--- config.mk ---
export PLATFORM = ihp-sg13g2
export DESIGN_NAME = cipher_sequencer
export DESIGN_NICKNAME = d
export VERILOG_FILES = /design/src/rtl/cipher_sequencer.sv
export SDC_FILE = /design/constraint.sdc
export NUM_CORES = 1
export LEC_CHECK = 0
export ABC_AREA = 1
export BUFFER_PORTS_ARGS = -buffer_cell sg13g2_buf_4
export CORE_UTILIZATION = 30
export CTS_BUF_LIST = sg13g2_buf_8
export DETAILED_ROUTE_END_ITERATION = 10
export PLACE_DENSITY = 0.55
export SYNTH_ARGS = -nofsm -noshare
export SYNTH_HDL_FRONTEND = slang
export SYNTH_SLANG_ARGS = --single-unit
--- constraint.sdc ---
create_clock -name CLK -period 5.2 [get_ports CLK]
set_input_delay 0.26 -clock CLK [delete_from_list [all_inputs] [get_ports CLK]]
set_output_delay 0.26 -clock CLK [all_outputs]
set_load 0.05 [all_outputs]
--- src/rtl/cipher_sequencer.sv ---
// Sequencer for a multi-cycle cipher core: key load, block load, wait for CF or timeout,
// result capture and handshake, then a fixed idle gap before the next request.
//   state  | meaning
//   IDLE   | waiting for key or block
//   KEYLD  | cu_CK pulsed while the cipher loads the key
//   LOAD   | cipher samples cu_state_i
//   RUN    | waiting for cu_CF or timeout
//   SETTLE | cipher output settles before capture
//   DONE   | result presented on out_valid
//   GAP    | enforced idle after a result
module cipher_sequencer #(
  parameter int unsigned MAX_WAIT   = 20000,
  parameter int unsigned CK_CYCLES  = 2,
  parameter int unsigned GAP_CYCLES = 100
) (
  input  logic              CLK,
  input  logic              CLR,
  input  logic              key_valid,
  output logic              key_ready,
  input  logic [7:0][31:0]  key_i,
  input  logic [1:0]        kl_i,
  input  logic              in_valid,
  output logic              in_ready,
  input  logic [3:0][31:0]  blk_i,
  input  logic              enc_dec_i,
  output logic              out_valid,
  input  logic              out_ready,
  output logic [3:0][31:0]  blk_o,
  output logic              out_err,
  output logic [15:0]       cycles_o,
  output logic              cu_CLR,
  output logic              cu_CK,
  output logic [7:0][31:0]  cu_KEY,
  output logic [1:0]        cu_KL,
  output logic              cu_enc_dec,
  output logic [3:0][31:0]  cu_state_i,
  input  logic [3:0][31:0]  cu_state_o,
  input  logic              cu_CF,
  output logic              key_loaded
);

  localparam logic [2:0] S_IDLE   = 3'd0;
  localparam logic [2:0] S_KEYLD  = 3'd1;
  localparam logic [2:0] S_LOAD   = 3'd2;
  localparam logic [2:0] S_RUN    = 3'd3;
  localparam logic [2:0] S_SETTLE = 3'd4;
  localparam logic [2:0] S_DONE   = 3'd5;
  localparam logic [2:0] S_GAP    = 3'd6;

  localparam logic [31:0] CK_LD    = (CK_CYCLES > 0) ? 32'(CK_CYCLES - 1) : 32'd0;
  localparam logic [31:0] GAP_LD   = (GAP_CYCLES > 0) ? 32'(GAP_CYCLES - 1) : 32'd0;
  localparam logic [31:0] WAIT_LIM = 32'(MAX_WAIT);

  logic [2:0]        r_state;
  logic [31:0]       r_tmr;
  logic [31:0]       r_cnt;
  logic              r_clr_q;
  logic              r_key_loaded;
  logic              r_out_err;
  logic [15:0]       r_cycles;
  logic [3:0][31:0]  r_blk;
  logic [7:0][31:0]  r_key;
  logic [1:0]        r_kl;
  logic              r_ed;
  logic [3:0][31:0]  r_st;
  logic [31:0]       w_cnt_nxt;
  logic              w_idle;

  assign w_cnt_nxt = r_cnt + 32'd1;
  assign w_idle    = (r_state == S_IDLE) && !CLR;

  // Handshake readies are gated by CLR so they read 0 for the whole reset pulse.
  assign key_ready  = w_idle;
  assign in_ready   = w_idle && r_key_loaded && !key_valid;
  assign out_valid  = (r_state == S_DONE);
  assign cu_CK      = CLR || (r_state == S_KEYLD);
  assign cu_CLR     = CLR || r_clr_q;
  assign blk_o      = r_blk;
  assign out_err    = r_out_err;
  assign cycles_o   = r_cycles;
  assign cu_KEY     = r_key;
  assign cu_KL      = r_kl;
  assign cu_enc_dec = r_ed;
  assign cu_state_i = r_st;
  assign key_loaded = r_key_loaded;

  always_ff @(posedge CLK) begin
    r_clr_q <= CLR;
    if (CLR) begin
      r_state      <= S_IDLE;
      r_tmr        <= '0;
      r_cnt        <= '0;
      r_key_loaded <= 1'b0;
      r_out_err    <= 1'b0;
      r_cycles     <= '0;
      r_blk        <= '0;
      r_key        <= '0;
      r_kl         <= '0;
      r_ed         <= 1'b0;
      r_st         <= '0;
    end else begin
      case (r_state)
        S_IDLE: begin
          if (key_valid) begin
            r_key   <= key_i;
            r_kl    <= kl_i;
            r_tmr   <= CK_LD;
            r_state <= S_KEYLD;
          end else if (in_valid && r_key_loaded) begin
            r_st    <= blk_i;
            r_ed    <= enc_dec_i;
            r_state <= S_LOAD;
          end
        end
        S_KEYLD: begin
          if (r_tmr == 32'd0) begin
            r_key_loaded <= 1'b1;
            r_state      <= S_IDLE;
          end else begin
            r_tmr <= r_tmr - 32'd1;
          end
        end
        S_LOAD: begin
          r_cnt   <= '0;
          r_state <= S_RUN;
        end
        S_RUN: begin
          r_cnt <= w_cnt_nxt;
          if (cu_CF) begin
            r_out_err <= 1'b0;
            r_state   <= S_SETTLE;
          end else if (w_cnt_nxt >= WAIT_LIM) begin
            r_out_err <= 1'b1;
            r_state   <= S_SETTLE;
          end
        end
        S_SETTLE: begin
          r_blk    <= cu_state_o;
          r_cycles <= (r_cnt > 32'h0000_FFFF) ? 16'hFFFF : r_cnt[15:0];
          r_state  <= S_DONE;
        end
        S_DONE: begin
          if (out_ready) begin
            if (GAP_CYCLES == 0) begin
              r_state <= S_IDLE;
            end else begin
              r_tmr   <= GAP_LD;
              r_state <= S_GAP;
            end
          end
        end
        S_GAP: begin
          if (r_tmr == 32'd0) r_state <= S_IDLE;
          else                r_tmr   <= r_tmr - 32'd1;
        end
        default: r_state <= S_IDLE;
      endcase
    end
  end

endmodule

==> flow_summary.ini, run 1 <==
[critical_path]
crit_fanout = 8
r2r_start = r_tmr[0]
crit_type = flip-flop to flip-flop
cp.arrival_ns = 3.95
worstPathRequired_ns = 5.45
cp-start-kind = flip-flop
end_kind = flip-flop
worst_r2r_path_depth = 21
worst-r2r-setup-slack_ns = 1.50
r2r_end = r_tmr[14]

[synth]
ys_seq_elements = 601
synthTopCellsByArea = dfrbpq_1 (61%), a21oi_1 (12%), o21ai_1 (10%), inv_1 (6.9%), buf_1 (3.2%)
syn-mean-instance-area_um2 = 16.4
netlist_area_um2 = 48100
syn-instance-count = 2935
synth_cell_type_count = 28
seq_area_frac_synth_pct = 61.2
synth_warnings = 1
synth_top_area_share_pct = 61.2
yosysTopAreaCell = dfrbpq_1

[min_path]
min_path_type = primary input to flip-flop
hold-path-endpoint = blk_o[3]
holdPathStages = 3
hp-start = cu_state_o[3]

[power]
combPwrFrac_pct = 23.5
p_leak_nw = 5820
ir_drop_mv = 3.61
seqPwrFrac_pct = 56.2
switching_power_mw = 3.42
power_mw = 13.0
power_density_nw_per_um2 = 176
switching_share_pct = 26.4
clockPowerShare_pct = 20.3
intPower_mw = 9.54

[global_routing]
grt_pass1_vias = 25600
grt-ovfl-total = 0
grt_max_degree = 17
grt_first_pass_wirelength_mm = 216
antenna_found_initial = 0
track_usage_pct = 10.4

[drt]
vias = 25600
routed_via_density = 5.19
wl_per_cell_um = 32.2
drc = 0
drt_iter0_markers = 1483
routed_wl_mm = 159
postRouteAntennaNets = 0
drtPass1Iterations = 5

[die]
rows = 105
dieArea_um2 = 190000
die_h_um = 435
start_util_pct = 30.3
core-area_um2 = 159000
pin_count = 1059
die_x_um = 435
taps = 0

[clocking]
cts.sinks = 601
clkTransAtPathRegs_ns = 0.03
cts_tree = built
htreeDepth = 4
clockBufferDepth = 3
clk_latency_ns = 0.39
root_buffer = buf_8
post-cts-setup-buffer-count = 0
cts_made_buffers = 93

[sta]
slew_headroom_pct = 78.3
drv_slew = 0
hold_viol_final = 0
final.period_utilization_pct = 71.2
fmax_ghz = 0.270
setup_ws_ns = 1.50
setup-violations-final = 0
holdWs_ns = 0.0785
drv_fanout = 1
period_needed_ns = 3.70
finClkSkew_ns = 0.0184
setup_tns_ns = 0
tightest_slew_ns = 0.545
rsz0062_at_grt = no

[layout]
layout_commonest_cell = buf_4
layout_common_cells = buf_4 (1058), a21oi_1 (633), inv_1 (612)
area_growth_syn_to_layout_pct = 52.8
final_area_um2 = 73500
drive_above_1_share_pct = 24.1
final_util_pct = 46.3
regArea_um2 = 29400
fill_cells = 9528
finalNetCount = 5457
multiInputGateArea_um2 = 13400
n_antenna_cell = 0
final_cells = 4941

[placement]
postPlaceCellArea_um2 = 68000
dp_cells = 4649
place_ws_ns = 1.48
dpl.hpwl_mm = 135
io_buffers = 1058
routabilityCongestion = 0.631

[status]
status = finished with violations
violations = fanout limit

[flow_run]
drv_cap = 0
-- worst max path at each step --
stage / start / end / slack (ns) / depth (start not counted)
floorplan: r_tmr[0] / r_tmr[18] / 2.80 / 26
global placement: r_tmr[0] / r_tmr[10] / 1.60 / 21
detailed placement: r_tmr[0] / r_tmr[14] / 1.48 / 21
CTS: r_tmr[0] / r_tmr[14] / 1.47 / 21
global route: r_tmr[0] / r_tmr[12] / 1.04 / 21
finish: r_tmr[0] / r_tmr[14] / 1.50 / 21
-- cells by family (layout without fill, tap and decap cells) --
family	after synthesis	count (layout)	synth area share, %
compound gates	1194	1194	22.6
xor+xnor	9	9	0.272
buf+inv	848	2254	10.9
flops	601	601	61.2
other cells	1	601	0.0151
simple gates	282	282	5.03
-- Yosys cell counts --
cell type and count:
a221oi_1 6, nand3_1 36, buf_4 5, nand2_2 6
a21oi_2 2, dfrbpq_1 601, xnor2_1 7, inv_1 611
nor3_2 14, nor2_1 52, inv_2 3, nor4_1 1
xor2_1 2, nand2b_1 7, buf_1 211, buf_8 8
buf_2 10, a21o_1 1, o21ai_1 552, nand2_1 119
tiehi 1, and3_1 1, nor3_1 14, nor2b_1 4
a21oi_1 633, nand3b_1 1, nor2_2 6, nand4_1 21
-- sequential cells by signal (all words and copies together) (netlist names) --
name / count
cu_state_i: 128
cu_KEY: 256
r_cnt: 32
cycles_o: 16
r_tmr: 32
cu_enc_dec: 1
r_state: 3
r_clr_q: 1
out_err: 1
key_loaded: 1
cu_KL: 2
blk_o: 128
-- critical path, stage by stage, from the launching register on --
cell and delay, ns:
dfrbpq_1 0.22, nor2_2 0.09, nand4_1 0.22, nor3_2 0.13, nand4_1 0.23, nor3_2 0.13, nand4_1 0.24, nor3_2 0.13
nand4_1 0.23, nor3_2 0.13, nand4_1 0.28, nor3_2 0.22, nand3_1 0.21, nand2_1 0.07, nand2_1 0.05, nand2_1 0.11
buf_1 0.15, buf_1 0.18, buf_1 0.18, buf_1 0.19, o21ai_1 0.09, a21oi_1 0.07
-- metal layers --
metal   wire [um]  global-route usage (%)  up-vias
Metal1          -                       -    13400
Metal2      81700                    24.3    11900
Metal3      74700                    17.9      366
Metal4       2800                  0.0747        2
Metal5          2                       0        -
-- power by group through the flow --
stage                     Combinational (mW)  Sequential (mW)  Clock (mW)
after global placement                  2.95             7.34           0
final                                   3.04             7.29        2.63
after floorplan                        0.983             8.07           0
after detailed placement                2.95             7.36           0
after CTS                               2.97             7.29        2.69
after global routing                    3.28             7.34        2.87
-- layout make-up --
cell class,count,area share [%]
tie,601,5.93
clock buffer,99,3.18
clock inverter,1,0.00740
timing repair buffer,1540,28.0
sequential,601,40.0
multi-input combinational,1485,18.3
inverter,614,4.55
-- timing repair --
item                                   4_1_cts  5_1_grt
endpoints found under the hold margin       26      168
resized for setup                            0        0
hold buffers                                26      166
(Power assumes the default switching activity.)
==> inputs of run 2 (changes only) <==
- PLACE_DENSITY: 0.55 -> 0.57
- clock period: 5.2 -> 3.2 ns (I/O delays scaled with it)
==> flow_summary.ini, run 2 (same netlist as run 1, synthesis figures left out) <==
[clocking]
clkTransAtPathRegs_ns = 0.03
root_buffer = buf_8
cts_tree = built
clockBufferDepth = 3
cts_made_buffers = 93
htreeDepth = 4
clk_latency_ns = 0.39
cts.sinks = 601

[critical_path]
cp.arrival_ns = 3.14
end_kind = flip-flop
crit_type = flip-flop to flip-flop
cp-start-kind = flip-flop
worstPathRequired_ns = 3.46
crit_fanout = 5

[sta]
finClkSkew_ns = 0.0170
drv_slew = 0
tightest_slew_ns = 0.644
final.period_utilization_pct = 90.2
hold_viol_final = 0
slew_headroom_pct = 74.3
rsz0062_at_grt = no
fmax_ghz = 0.347
setup-violations-final = 0
period_needed_ns = 2.88
drv_fanout = 1
setup_tns_ns = 0

[placement]
io_buffers = 1058
dpl.hpwl_mm = 136
routabilityCongestion = 0.633

[drt]
wl_metal4_mm = 5.13
drtPass1Iterations = 5
drt_iter0_markers = 1559
routed_wl_mm = 166
metal2Wirelength_mm = 84.5
routed_via_density = 5.22
drc = 0
wl_per_cell_um = 31.4
vias = 27600
postRouteAntennaNets = 0
route.metal3.wl_mm = 76.4

[die]
pin_count = 1059
die_x_um = 435
taps = 0
dieArea_um2 = 190000
start_util_pct = 30.3
die_h_um = 435
rows = 105
core-area_um2 = 159000

[flow_run]
drv_cap = 0

[power]
power_mw = 21.4
ir_drop_mv = 6.36
power_density_nw_per_um2 = 272
p_leak_nw = 5640

[min_path]
min_path_type = primary input to flip-flop

[layout]
area_growth_syn_to_layout_pct = 64.0
layout_commonest_cell = buf_4
drive_above_1_share_pct = 22.9
regArea_um2 = 29400
fill_cells = 9029
largest_reg_flops = 256
multiInputGateArea_um2 = 13400
layout_common_cells = buf_4 (1061), a21oi_1 (633), inv_1 (614)
finalNetCount = 5796

[global_routing]
grt_pass1_vias = 27900
antenna_found_initial = 2
grt_max_degree = 17
grt_first_pass_wirelength_mm = 230
track_usage_pct = 10.9
grt-ovfl-total = 0

[status]
violations = fanout limit
status = finished with violations
[run 2: changes by cell type in the layout (fill, tap and decap cells not counted), sizes merged]
cell,previous run,this run
antennanp,0,1
buf,1447,1469
dlygate4sd3,192,507
inv,615,618
[run 2: area by class of cell]
| type | instances | area share, % |
|---|---|---|
| flip-flops and latches | 601 | 37.3 |
| repair buffers | 1879 | 32.9 |
| multi-input cells | 1485 | 17.0 |
| tie cells | 601 | 5.53 |
| inverters | 614 | 4.24 |
| clock buffers | 97 | 2.90 |
| clock inverters | 4 | 0.0345 |
| diodes | 1 | 0.00690 |
[run 2: stage by stage]
stage	hold slack [ns]	std cells	setup WS, ns	util (%)	area, um2
3_3_place_gp	0.277	4666	0.260	43.0	68200
2_1_floorplan	0.192	3535	0.799	-	52500
5_1_grt	0.000214	5282	0.0150	49.7	78900
4_1_cts	0.000298	5261	0.171	49.5	78600
3_5_place_dp	0.281	4666	0.195	43.0	68200
6_report	0.0474	5282	0.315	49.7	78900
[run 2: where the power goes]
group | total [mW] | switching (mW) | internal (mW)
clock | 4.22 | 1.98 | 2.24
sequential | 11.9 | 0.379 | 11.5
combinational | 5.35 | 3.34 | 2.01
[run 2: metal layers]
| metal | up-vias | track usage [%] | part of all wire [%] |
|---|---|---|---|
| Metal1 | 14100 | - | - |
| Metal2 | 12800 | 25.9 | 51 |
| Metal3 | 642 | 18.2 | 46 |
| Metal4 | 8 | 0.187 | 3.1 |
| Metal5 | - | 0 | 0.049 |
[run 2: final timing paths]
kind / slack (ns) / end / cells past startpoint / from
min reg2reg: 0.29 / blk_o[11] / 2 / blk_o[11]
min: 0.05 / cu_KEY[219] / 3 / key_i[219]
max reg2reg: 0.32 / r_state[2] / 18 / r_cnt[3]
max: 0.32 / r_state[2] / 18 / r_cnt[3]
[run 2: critical path, cell delays in order, from the launching register on]
cell and delay [ns]:
dfrbpq_1 0.22, nand3_1 0.15, nor3_2 0.13, nand4_1 0.29
nor3_2 0.17, nand4_1 0.26, nor3_2 0.18, nand4_1 0.24
nor3_2 0.12, nand4_1 0.21, nand2_1 0.09, nand2_1 0.06
nor2_1 0.07, nand3_1 0.11, nor2_2 0.08, nand3_1 0.16
nand3_1 0.09, nand2_2 0.05, a21oi_2 0.06
[run 2: repair_timing]
item / 4_1_cts / 5_1_grt
gates resized for setup: 0 / 4
hold buffers: 494 / 13
endpoints found under the setup margin: 0 / 14
endpoints found under the hold margin: 494 / 13
setup buffers: 0 / 7
==> inputs of run 3 (changes only) <==
- MAX_ROUTING_LAYER: unset -> Metal4
==> flow_summary.ini, run 3 (same netlist as run 1, synthesis figures left out) <==
[critical_path]
crit_fanout = 8
cp.arrival_ns = 3.12
cp-start-kind = flip-flop
end_kind = flip-flop
worstPathRequired_ns = 3.44
worst_r2r_path_depth = 20
crit_type = flip-flop to flip-flop

[sta]
setup_tns_ns = 0
period_needed_ns = 2.88
drv_slew = 0
final.period_utilization_pct = 90.0
setup_ws_ns = 0.320
hold_viol_final = 0
setup-violations-final = 0
rsz0062_at_grt = no
drv_fanout = 1
tightest_slew_ns = 0.633
fmax_ghz = 0.347
slew_headroom_pct = 74.8
finClkSkew_ns = 0.0163

[power]
combPwrFrac_pct = 24.9
power_density_nw_per_um2 = 272
seqPwrFrac_pct = 55.4
clockPowerShare_pct = 19.7
ir_drop_mv = 6.43
p_leak_nw = 5640
intPower_mw = 15.7
switching_share_pct = 26.6
switching_power_mw = 5.69

[clocking]
clockBufferDepth = 3
cts.sinks = 601
root_buffer = buf_8
cts_made_buffers = 93
cts_tree = built
htreeDepth = 4
clk_latency_ns = 0.39
clkTransAtPathRegs_ns = 0.03

[layout]
layout_common_cells = buf_4 (1061), a21oi_1 (633), inv_1 (614)
largest_reg_flops = 256
final_util_pct = 49.6
finalNetCount = 5790
final_cells = 5277
layout_commonest_cell = buf_4
area_growth_syn_to_layout_pct = 63.8
final_area_um2 = 78800
drive_above_1_share_pct = 22.9

[drt]
vias = 27500
wl_per_cell_um = 31.3
routed_wl_mm = 165
metal2Wirelength_mm = 84.6
postRouteAntennaNets = 0
wl_metal4_mm = 4.13
routed_via_density = 5.21
drt_iter0_markers = 1445
route.metal3.wl_mm = 76.3
drtPass1Iterations = 5
drc = 0

[global_routing]
grt-ovfl-total = 0
antenna_found_initial = 2
track_usage_pct = 15.0
grt_pass1_vias = 28200
grt_first_pass_wirelength_mm = 231
grt_max_degree = 17

[die]
dieArea_um2 = 190000
core-area_um2 = 159000
start_util_pct = 30.3
die_h_um = 435
die_x_um = 435
pin_count = 1059
rows = 105
taps = 0

[placement]
postPlaceCellArea_um2 = 68200
dpl.hpwl_mm = 136
dp_cells = 4666
place_ws_ns = 0.195
routabilityCongestion = 0.801
io_buffers = 1058

[min_path]
min_path_type = primary input to flip-flop
holdPathStages = 3

[status]
status = finished with violations
violations = fanout limit

[flow_run]
drv_cap = 0
## run 3: critical path, stage by stage (launching register included)
cell      delay [ns]
dfrbpq_1        0.22
nor2_2          0.10
nand4_1         0.18
nor3_2          0.13
nand4_1         0.13
buf_2           0.12
nor3_2          0.10
nand4_1         0.21
nor3_2          0.12
nand4_1         0.15
nor3_2          0.11
nand4_1         0.17
nor3_2          0.18
nand3_1         0.13
nand2_1         0.06
nand2_1         0.05
nand2_1         0.13
buf_2           0.16
buf_2           0.14
o21ai_1         0.08
a21oi_1         0.08
## run 3: layer usage
metal / global-route usage, % / part of all wire, % / vias up
Metal4: 0.156 / 2.5 / 0
Metal5: - / 0 / -
Metal3: 18.2 / 46 / 580
Metal2: 26.0 / 51 / 12900
Metal1: - / - / 14100
## run 3: through the flow
step	hold slack, ns	power (mW)
after floorplan	0.192	14.7
after global placement	0.277	16.8
after detailed placement	0.281	16.8
after CTS	0.000298	21.4
after global routing	0.000221	22.2
final	0.0483	21.4
## run 3: cell type report
type / instances / area (um2)
inverters: 614 / 3350
diodes: 2 / 10.9
tie cells: 601 / 4360
flip-flops and latches: 601 / 29400
multi-input cells: 1485 / 13400
repair buffers: 1873 / 25900
clock inverters: 4 / 27.2
fillers: 9043 / 79900
clock buffers: 97 / 2290
## run 3: power groups by stage
stage	clock network (mW)	logic [mW]	registers (mW)
final	4.22	5.34	11.9
after global routing	4.57	5.73	11.9
after CTS	4.29	5.30	11.9
after detailed placement	0	4.86	12.0
after global placement	0	4.85	11.9
after floorplan	0	1.60	13.1
## run 3: worst paths after layout
check                   end       from  slack, ns
hold / removal    cu_KEY[4]   key_i[4]       0.05
setup / recovery  r_tmr[19]   r_tmr[0]       0.32
hold reg to reg   blk_o[11]  blk_o[11]       0.29
setup reg to reg  r_tmr[19]   r_tmr[0]       0.32
## run 3: timing repair
item,in CTS,in global routing
hold buffers,494,7
resized for setup,0,4
endpoints found under the hold margin,494,7
setup buffers,0,7
endpoints found under the setup margin,0,14
